## src/rtl/seq_det_pkg.sv

```systemverilog
// rtl/seq_det_pkg.sv - shared types, defaults and width helper for the serial pattern detector
package seq_det_pkg;

  localparam int N_DEFAULT     = 4;
  localparam int CNT_W_DEFAULT = 8;

  typedef enum logic {
    ST_FILL  = 1'b0,
    ST_ARMED = 1'b1
  } state_e;

  // Width needed to hold a fill level of 0..n inclusive
  function automatic int fill_w(input int n);
    return $clog2(n + 1);
  endfunction

endpackage

```

## src/rtl/sat_counter.sv

```systemverilog
// rtl/sat_counter.sv - saturating event counter with sticky saturation flag
module sat_counter #(
  parameter int CNT_W = 8
) (
  input  logic             clk,
  input  logic             reset,
  input  logic             inc,
  output logic [CNT_W-1:0] count,
  output logic             sat
);

  localparam logic [CNT_W-1:0] CNT_MAX = '1;

  always_ff @(posedge clk) begin
    if (reset) begin
      count <= '0;
      sat   <= 1'b0;
    end else if (inc && (count != CNT_MAX)) begin
      count <= count + CNT_W'(1);
      // Flag rises on the same edge the count lands on its ceiling
      if (count == CNT_MAX - CNT_W'(1)) begin
        sat <= 1'b1;
      end
    end
  end

endmodule

```

## src/rtl/seq_detector_param.sv

```systemverilog
// rtl/seq_detector_param.sv - programmable N-bit serial pattern detector with masking and hit counter
module seq_detector_param
  import seq_det_pkg::*;
#(
  parameter int N     = N_DEFAULT,
  parameter int CNT_W = CNT_W_DEFAULT
) (
  input  logic             clk,
  input  logic             reset,
  input  logic             x_valid,
  input  logic             x,
  input  logic             cfg_we,
  input  logic [N-1:0]     cfg_pattern,
  input  logic [N-1:0]     cfg_mask,
  input  logic             overlap,
  output logic             y,
  output logic [CNT_W-1:0] hit_count,
  output logic             hit_sat
);

  localparam int FILL_W = fill_w(N);
  localparam logic [FILL_W-1:0] FILL_FULL = FILL_W'(N);
  localparam logic [FILL_W-1:0] FILL_LAST = FILL_W'(N - 1);

  state_e            state;
  logic [FILL_W-1:0] fill;
  logic [N-1:0]      win;
  logic [N-1:0]      pattern;
  logic [N-1:0]      mask;

  logic [N-1:0]      win_next;
  logic [FILL_W-1:0] fill_next;
  logic              full_next;
  logic              match;
  logic              hit_inc;

  always_comb begin
    win_next  = {win[N-2:0], x};
    fill_next = (fill == FILL_FULL) ? fill : fill + FILL_W'(1);
    // Window is complete after this bit if already armed or this is the Nth bit
    full_next = (state == ST_ARMED) || (fill == FILL_LAST);
    match     = x_valid && full_next && (((win_next ^ pattern) & mask) == '0);
    hit_inc   = match && !cfg_we;
  end

  always_ff @(posedge clk) begin
    if (reset) begin
      state   <= ST_FILL;
      fill    <= '0;
      win     <= '0;
      pattern <= '0;
      mask    <= '1;
      y       <= 1'b0;
    end else if (cfg_we) begin
      state   <= ST_FILL;
      fill    <= '0;
      win     <= '0;
      pattern <= cfg_pattern;
      mask    <= cfg_mask;
      y       <= 1'b0;
    end else if (x_valid) begin
      win <= win_next;
      y   <= match;
      if (match && !overlap) begin
        fill  <= '0;
        state <= ST_FILL;
      end else begin
        fill  <= fill_next;
        state <= (fill_next == FILL_FULL) ? ST_ARMED : ST_FILL;
      end
    end else begin
      y <= 1'b0;
    end
  end

  sat_counter #(
    .CNT_W(CNT_W)
  ) u_hit_counter (
    .clk  (clk),
    .reset(reset),
    .inc  (hit_inc),
    .count(hit_count),
    .sat  (hit_sat)
  );

endmodule

```

## config.mk

```make
export PLATFORM = asap7
export DESIGN_NAME = seq_detector_param
export DESIGN_NICKNAME = d
export VERILOG_FILES = /design/src/rtl/seq_det_pkg.sv /design/src/rtl/sat_counter.sv /design/src/rtl/seq_detector_param.sv
export SDC_FILE = /design/constraint.sdc
export NUM_CORES = 1
export LEC_CHECK = 0
export BUFFER_PORTS_ARGS = -buffer_cell BUFx2_ASAP7_75t_R
export CAP_MARGIN = 5
export CORE_UTILIZATION = 45
export CORNER = TC
export DETAILED_ROUTE_END_ITERATION = 12
export PLACE_DENSITY = 0.73
export SKIP_CTS_REPAIR_TIMING = 1
export SLEW_MARGIN = 30
export SYNTH_ARGS = -nofsm -noshare
export SYNTH_HDL_FRONTEND = slang
export SYNTH_SLANG_ARGS = --single-unit
```

## constraint.sdc

```tcl
# times in ps, capacitances in fF
create_clock -name clk -period 347 [get_ports clk]
set_input_delay 86.75 -clock clk [delete_from_list [all_inputs] [get_ports clk]]
set_output_delay 86.75 -clock clk [all_outputs]
set_load 2 [all_outputs]
```

==> impl_metrics.py, run 1 <==
metrics = {
    "status": {
        "status": "finished clean",
    },
    "setup_path": {
        "cp-start-kind": "flip-flop",
        "crit_arrival_ps": 326,
        "r2r_cells": 5,
        "setup.worst_path.class": "reg -> reg",
        "required_ps": 385,
        "critPathCaptureType": "flip-flop",
        "cp_max_fo": 5,
    },
    "layout": {
        "multi_input_area_um2": 9.14,
        "drive_gt1_share_pct": 37.3,
        "syn_to_final_growth_pct": 16.4,
        "fin_area_um2": 20.5,
        "n_antenna_cell": 0,
        "regArea_um2": 7.29,
        "fillers": 197,
        "final_util_pct": 55.6,
        "final_nets": 173,
        "fin_cells": 202,
    },
    "timing": {
        "rsz0062_at_grt": "no",
        "fin_crit_ps": 288,
        "tightestPinTransition_ps": 142,
        "maxSlewViolCount": 0,
        "maxClockFrequency_mhz": 3470,
        "setup_violations": 0,
        "final.setup.tns_ps": 0,
        "max_slew_margin_pct": 55.5,
        "skew_ps": 4.40,
        "hold_viol_final": 0,
        "post-route-period-util_pct": 83.1,
        "final.hold.worst_slack_ps": 56.0,
    },
    "cts": {
        "numCtsBuffers": 3,
        "cts_tree": "done",
        "root_buffer": "BUFx2",
        "htree_levels": 1,
        "clk_pin_slew_worst_paths_ps": 41,
        "cts.path.max_buffers": 2,
        "clk_latency_ps": 50,
        "cts.sinks": 25,
    },
    "grt": {
        "grt_pass1_wl_um": 489,
        "grt_pass1_vias": 1238,
        "grt-ovfl-total": 0,
        "use_m2_pct": 11.3,
        "grt.busiest_layer": "M3",
        "grt_util_all_layers_pct": 5.54,
        "use_m4_pct": 2.15,
        "grt_use_m3_pct": 11.3,
        "grt_max_degree": 19,
    },
    "die": {
        "die_h_um": 8.26,
        "core_um2": 36.9,
        "rows": 22,
        "io_pins": 24,
        "start_util_pct": 47.8,
        "die_x_um": 8.26,
        "dieArea_um2": 68.2,
    },
    "synthesis": {
        "yosysSeqAreaShare_pct": 41.4,
        "synth_nets": 149,
        "yosysUniqueCellTypes": 26,
        "ys_ff_latch": 25,
        "synth_cells": 135,
        "syn_area_um2": 17.6,
        "ys_warn_count": 1,
        "avgSynthCellArea_um2": 0.131,
    },
    "placement": {
        "hpwl_um": 227,
        "port_buffers": 23,
        "placed_cells": 198,
        "gp_congestion": 0.481,
        "place_area_um2": 20.2,
    },
    "route": {
        "vias_per_cell": 6.11,
        "vias": 1235,
        "wirelength_um": 290,
        "route.detailed.drc": 0,
        "drtIter0Drc": 14,
        "first_pass_iters": 2,
        "ant_nets": 0,
        "wire_per_inst_um": 1.44,
    },
    "job": {
        "maxCapViolations": 0,
    },
    "power_and_ir_drop": {
        "vdd_drop_max_mv": 2.27,
        "p_per_area_nw_per_um2": 6960,
        "p_leak_nw": 17.6,
    },
    "worst_hold_path": {
        "hold_depth": 2,
        "hold_class": "in -> reg",
    },
}
==> cells in the final DEF, fill, tap and decap left out <==
cell and instances:
OR5x1 1, XOR2x2 1, AND2x2 1, BUFx2 27, OAI21x1 4, NOR3x1 2, AO21x1 9, OA211x2 11
AND4x1 3, NOR2x1 4, XNOR2x2 5, AOI21x1 1, OR4x1 3, OR3x1 5, AND5x1 3, INVx1 19
NAND2x2 1, OAI22x1 1, DFFHQNx1 25, AO32x1 2, NAND2x1 12, OR2x2 9, OA22x2 1, OA21x2 3
AND3x1 5
==> worst paths after layout <==
check                                       startpoint                      to  slack [ps]
worst min register to register  u_hit_counter.count[7]  u_hit_counter.count[7]          59
worst max register to register  u_hit_counter.count[1]  u_hit_counter.count[6]          59
worst min-delay path                             reset  u_hit_counter.count[7]          56
worst max-delay path            u_hit_counter.count[1]  u_hit_counter.count[6]          59
==> metrics by stage <==
stage,power [mW],worst slack [ps]
floorplan,0.107,64.7
global placement,0.110,38.2
detailed placement,0.110,33.8
CTS,0.144,60.2
global route,0.147,53.4
finish,0.143,58.7
==> where the power goes <==
| group | switching (mW) | internal, mW |
|---|---|---|
| Combinational | 0.00780 | 0.00901 |
| Sequential | 0.00225 | 0.0868 |
| Clock | 0.0251 | 0.0118 |
| Total | 0.0352 | 0.108 |
==> state kept, by name, indices dropped and copies added (netlist names) <==
register	count
state	1
fill	3
win	3
mask	4
pattern	4
u_hit_counter.count	8
u_hit_counter.sat	1
y	1
==> critical path, cell delays in order, from the launching register on <==
cell,delay (ps)
DFFHQNx1,79
OR4x1,43
OR3x1,29
OR5x1,63
OR4x1,50
NAND2x2,12
==> Yosys cell counts, drive strengths merged <==
cell type | number | area, um^2
AND2 | 1 | 0.0875
AND3 | 5 | 0.437
AND4 | 3 | 0.306
AND5 | 3 | 0.350
AO21 | 9 | 0.787
AO32 | 2 | 0.233
AOI21 | 1 | 0.117
BUF | 4 | 0.365
DFFHQN | 25 | 7.29
INV | 19 | 0.831
NAND2 | 13 | 1.20
NOR2 | 4 | 0.350
NOR3 | 2 | 0.321
OA21 | 3 | 0.306
OA211 | 11 | 1.28
OA22 | 1 | 0.146
OAI21 | 4 | 0.467
OAI22 | 1 | 0.146
OR2 | 9 | 0.787
OR3 | 5 | 0.437
OR4 | 3 | 0.306
OR5 | 1 | 0.117
XNOR2 | 5 | 0.802
XOR2 | 1 | 0.160
==> routing by layer <==
layer	wire length, um	part of all wire (%)
M2	112	39
M3	139	48
M4	27	9.3
M5	10	3.4
M6	0	0
M7	0	0
==> cell type report <==
type,instances,share of cell area (%)
Timing Repair Buffer,23,8.17
Inverter,19,4.05
Sequential cell,25,35.5
Clock buffer,4,1.42
Multi-Input combinational cell,87,44.6
Tap cell,44,6.25
==> cell families after synthesis <==
group,after synthesis,synth area share [%]
flip-flops,25,41.4
XOR/XNOR,6,5.46
AND/OR/NAND/NOR,49,26.6
buffers and inverters,23,6.78
AO/OA/AOI/OAI,32,19.8
Power figures use the tool's default switching activity.
==> run 2: changes to the inputs <==
- ABC_AREA: unset -> 1
- PLACE_DENSITY: 0.73 -> 0.74
- clock period: 347 -> 233 ps (I/O delays scaled with it)
==> run 2 against run 1 <==
Clock power grew to 2.7 times the previous value. Synthesized cell count increased by 22%. Clock skew is 1.8 ps higher. Largest power group unchanged. Flip-flop and latch count did not move. Count of clock-buffer cells in the layout stayed put.
==> impl_metrics.py, run 2 <==
metrics = {
    "cts": {
        "clk_pin_slew_worst_paths_ps": 50,
        "cts_tree": "done",
        "cts.path.max_buffers": 2,
        "cts.sinks": 25,
        "clk_latency_ps": 53,
        "htree_levels": 1,
        "numCtsBuffers": 3,
        "root_buffer": "BUFx2",
    },
    "setup_path": {
        "critPathCaptureType": "output port",
        "cp_max_fo": 3,
        "crit_top_cell": "BUFx3",
        "setup.worst_path.class": "reg -> out",
        "worstPathCellList": "BUFx3, INVx2, BUFx3",
        "crit_slowest_cell": "DFFHQNx1",
        "cp-start-kind": "flip-flop",
        "required_ps": 175,
        "cpPeakStageDelay_ps": 62,
        "crit_buf_inv": 3,
        "crit_arrival_ps": 174,
        "critical-path-top-delay-family": "flip-flops",
        "ff2ff_setup_slack_ps": 0.8,
    },
    "grt": {
        "grt_max_degree": 16,
        "grt_util_all_layers_pct": 5.88,
        "grt_pass1_vias": 1415,
        "grt_pass1_wl_um": 599,
        "grt-ovfl-total": 0,
    },
    "timing": {
        "setup_ws_ps": 0.445,
        "fin_crit_ps": 233,
        "max_slew_margin_pct": 80.0,
        "final.hold.worst_slack_ps": 12.7,
        "maxClockFrequency_mhz": 4300,
        "setup_violations": 0,
        "final.setup.tns_ps": 0,
        "maxSlewViolCount": 0,
        "rsz0062_at_grt": "yes",
        "hold_viol_final": 0,
        "post-route-period-util_pct": 99.8,
        "skew_ps": 6.25,
        "tightestPinTransition_ps": 64.1,
    },
    "route": {
        "wire_per_inst_um": 1.44,
        "vias_per_cell": 5.59,
        "first_pass_iters": 3,
        "ant_nets": 0,
        "wirelength_um": 394,
        "drtIter0Drc": 13,
        "routedLengthm2_um": 161,
        "vias": 1527,
        "route.detailed.drc": 0,
        "dr_wl_m3_um": 196,
        "dr_wl_m4_um": 22,
    },
    "power_and_ir_drop": {
        "p_per_area_nw_per_um2": 9400,
        "vdd_drop_max_mv": 3.34,
        "p_leak_nw": 29.4,
    },
    "layout": {
        "final_cell_mix": "BUFx3, DFFHQNx1, BUFx2, AOI21x1, OAI21x1",
        "final_nets": 238,
        "drive_gt1_share_pct": 50.2,
        "final_common_cell": "BUFx3",
        "syn_to_final_growth_pct": 32.9,
        "largest-register": "u_hit_counter.count",
        "final_util_pct": 62.4,
        "fin_area_um2": 29.1,
        "largest_registers": "u_hit_counter.count (8), mask (4), pattern (4)",
        "largest_reg_flops": 8,
        "regArea_um2": 7.29,
        "n_antenna_cell": 0,
        "multi_input_area_um2": 12.9,
        "fillers": 217,
    },
    "synthesis": {
        "synth_cells": 165,
        "avgSynthCellArea_um2": 0.133,
        "syn_area_um2": 21.9,
        "yosysTopAreaCellShare_pct": 33.3,
        "synth.most_common_cell": "DFFHQNx1",
        "yosys-top-cells-count": "DFFHQNx1, INVx1, AOI21x1",
        "synth_area_leader_cell": "DFFHQNx1",
        "synth_nets": 179,
        "ys_ff_latch": 25,
        "synth_flop_cell": "DFFHQNx1",
        "yosysUniqueCellTypes": 24,
        "ys_warn_count": 1,
        "synth_area_leaders": "DFFHQNx1, AOI21x1, OAI21x1",
        "yosysSeqAreaShare_pct": 33.3,
        "ys_async_sr_fraction_pct": 0,
    },
    "placement": {
        "gp_congestion": 0.488,
        "hpwl_um": 299,
        "place_area_um2": 26.0,
        "preCtsSetupSlack_ps": -8.72,
        "port_buffers": 23,
    },
    "die": {
        "rows": 25,
        "die_h_um": 8.98,
        "dieArea_um2": 80.6,
        "die_x_um": 8.98,
        "io_pins": 24,
        "start_util_pct": 47.0,
        "core_um2": 46.7,
    },
    "status": {
        "status": "finished clean",
    },
    "worst_hold_path": {
        "hold_class": "in -> reg",
    },
    "job": {
        "maxCapViolations": 0,
    },
}
==> run 2: kinds of logic (layout without fill, tap and decap cells) <==
group / after synthesis / in the layout / synth area share, %
AND/OR/NAND/NOR: 48 / 49 / 25.9
AO/OA/AOI/OAI: 47 / 47 / 24.2
buffers and inverters: 35 / 92 / 9.18
flip-flops: 25 / 25 / 33.3
XOR/XNOR: 10 / 10 / 7.39
==> run 2: power by group <==
| part | switching, mW | leakage, nW | total [mW] | internal, mW |
|---|---|---|---|---|
| registers | 0.00345 | 5.54 | 0.133 | 0.130 |
| clock network | 0.0436 | 0.921 | 0.0994 | 0.0559 |
| logic | 0.0240 | 22.9 | 0.0412 | 0.0172 |
| total | 0.0710 | 29.4 | 0.274 | 0.203 |
==> run 2: layer usage <==
| layer | up-vias | part of all wire (%) | global-route usage, % |
|---|---|---|---|
| M2 | 828 | 41 | 12.7 |
| M6 | 0 | 0 | 0 |
| M5 | 0 | 3.3 | 2.20 |
| M1 | 641 | - | - |
| M7 | - | 0 | 0 |
| M3 | 46 | 50 | 12.0 |
| M4 | 12 | 5.6 | 1.57 |
==> run 2: final cells by class <==
cell class	count	share of cell area (%)
Multi-Input combinational cell	106	44.5
Sequential cell	25	25.0
Timing Repair Buffer	59	17.8
Inverter	29	5.46
Tap cell	50	5.01
Clock buffer	4	2.25
==> run 2: per-stage QoR <==
| step | cells | total power [mW] |
|---|---|---|
| finish | 273 | 0.274 |
| global route | 273 | 0.279 |
| CTS | 252 | 0.270 |
| detailed placement | 248 | 0.176 |
| global placement | 248 | 0.175 |
| floorplan | 165 | 0.168 |
==> run 2: final timing paths <==
check                                            start                     end  depth (start not counted)
worst min register to register                 mask[0]                 mask[0]                          1
worst min-delay path                           x_valid                 fill[0]                          2
worst max register to register                  win[0]  u_hit_counter.count[5]                          8
worst max-delay path            u_hit_counter.count[0]            hit_count[0]                          3
==> run 3: changes to the inputs <==
- CTS_CLUSTER_SIZE: unset -> 8
- PLACE_DENSITY: 0.74 -> 0.72
- SETUP_SLACK_MARGIN: unset -> 50.0
- clock period: 233 -> 250 ps (I/O delays scaled with it)
==> run 3 against run 2 <==
Flip-flop and latch count is the same. Wire length grew 4.6%. Via count grew 2.6%. Sequential power shrank 7%. Setup slack gained 17 ps. Critical path depth grew 5. Highest routed layer unchanged. Critical path type is now reg -> reg. Total power shrank 22%.
==> impl_metrics.py, run 3 (synthesis gave the netlist of run 2 again) <==
metrics = {
    "setup_path": {
        "cp_max_fo": 8,
        "critPathCaptureType": "flip-flop",
        "cpPeakStageDelay_ps": 71,
        "worstPathCellList": "BUFx3, NOR2x1, AND2x4, AOI21x1, BUFx6f, INVx6, OAI21x1, AOI21x1",
        "crit_top_cell": "AOI21x1",
        "crit_arrival_ps": 272,
        "critical-path-top-delay-family": "flip-flops",
        "required_ps": 290,
        "crit_buf_inv": 3,
        "crit_slowest_cell": "DFFHQNx1",
        "setup.worst_path.class": "reg -> reg",
        "cp-start-kind": "flip-flop",
    },
    "cts": {
        "clk_pin_slew_worst_paths_ps": 44,
        "numCtsBuffers": 3,
        "root_buffer": "BUFx2",
        "cts_tree": "done",
        "clk_latency_ps": 51,
        "cts.sinks": 25,
        "htree_levels": 1,
        "cts.path.max_buffers": 2,
    },
    "layout": {
        "fin_area_um2": 28.6,
        "multi_input_area_um2": 12.9,
        "final_cell_mix": "BUFx3, DFFHQNx1, BUFx2, AOI21x1, OAI21x1",
        "fillers": 242,
        "final_common_cell": "BUFx3",
        "drive_gt1_share_pct": 50.5,
        "syn_to_final_growth_pct": 30.3,
        "largest_reg_flops": 8,
        "largest_registers": "u_hit_counter.count (8), mask (4), pattern (4)",
        "final_nets": 237,
        "n_antenna_cell": 0,
        "regArea_um2": 7.32,
        "largest-register": "u_hit_counter.count",
    },
    "route": {
        "first_pass_iters": 2,
        "routedLengthm2_um": 151,
        "wirelength_um": 412,
        "drtIter0Drc": 25,
        "vias_per_cell": 5.76,
        "ant_nets": 0,
        "vias": 1566,
        "route.detailed.drc": 0,
        "dr_wl_m3_um": 213,
        "dr_wl_m4_um": 30,
        "wire_per_inst_um": 1.51,
    },
    "placement": {
        "hpwl_um": 295,
        "gp_congestion": 0.493,
        "preCtsSetupSlack_ps": 2.55,
        "place_area_um2": 25.2,
        "port_buffers": 23,
    },
    "grt": {
        "grt_pass1_wl_um": 619,
        "grt_util_all_layers_pct": 6.13,
        "grt-ovfl-total": 0,
        "grt_pass1_vias": 1469,
        "grt_max_degree": 14,
    },
    "die": {
        "die_h_um": 8.98,
        "rows": 25,
        "die_x_um": 8.98,
        "core_um2": 46.7,
        "dieArea_um2": 80.6,
        "start_util_pct": 47.0,
        "io_pins": 24,
    },
    "timing": {
        "rsz0062_at_grt": "yes",
        "skew_ps": 4.48,
        "max_slew_margin_pct": 84.0,
        "maxClockFrequency_mhz": 4300,
        "final.setup.tns_ps": 0,
        "post-route-period-util_pct": 93.0,
        "maxSlewViolCount": 0,
        "setup_violations": 0,
        "hold_viol_final": 0,
        "setup_ws_ps": 17.6,
        "tightestPinTransition_ps": 51.0,
        "fin_crit_ps": 232,
    },
    "worst_hold_path": {
        "hold_class": "in -> reg",
    },
    "power_and_ir_drop": {
        "p_leak_nw": 28.9,
        "vdd_drop_max_mv": 2.31,
        "finalPower_mw": 0.213,
        "p_per_area_nw_per_um2": 7470,
    },
    "status": {
        "status": "finished clean",
    },
    "job": {
        "maxCapViolations": 0,
    },
}
==> run 3: cell types whose count changed in the layout (fill, tap and decap cells not counted), sizes merged <==
cell	delta
BUF	-1
==> run 3: cell type report <==
class / count / share of cell area [%]
multi-input combinational: 106 / 45.1
clock buffer: 4 / 1.02
sequential: 25 / 25.6
timing repair buffer: 58 / 17.8
inverter: 29 / 5.36
tap: 50 / 5.10
==> run 3: per-stage QoR <==
step                utilization [%]  hold slack, ps  std cells
floorplan                         -            50.7        165
global placement               54.0            52.3        238
detailed placement             54.0            53.1        238
CTS                            54.6            25.8        242
global route                   61.2            24.8        272
finish                         61.2            26.0        272
==> run 3: worst paths after layout <==
| check | start | to | slack (ps) | cells after the start |
|---|---|---|---|---|
| setup / recovery | u_hit_counter.count[3] | u_hit_counter.count[5] | 18 | 8 |
| setup reg to reg | u_hit_counter.count[3] | u_hit_counter.count[5] | 18 | 8 |
| hold / removal | cfg_mask[1] | mask[1] | 26 | 3 |
| hold reg to reg | mask[0] | mask[0] | 52 | 1 |
==> run 3: worst reg2reg max path: stages, from the launching register on <==
cell,delay [ps]
DFFHQNx1,71
BUFx3,28
NOR2x1,15
AND2x4,24
AOI21x1,13
BUFx6f,26
INVx6,17
OAI21x1,14
AOI21x1,14
==> run 3: routing by layer <==
metal	up-vias	GRT usage, %	part of all wire (%)
M7	-	0	0
M2	834	12.9	37
M5	0	2.64	3.9
M3	74	12.4	52
M1	640	-	-
M6	0	0	0
M4	18	1.84	7.3
==> run 3: report_power, final <==
part           internal, mW  switching, mW  total, mW  leakage, nW
sequential            0.121        0.00343      0.124         5.65
combinational        0.0143         0.0218     0.0361         23.0
clock                0.0164         0.0365     0.0529        0.273
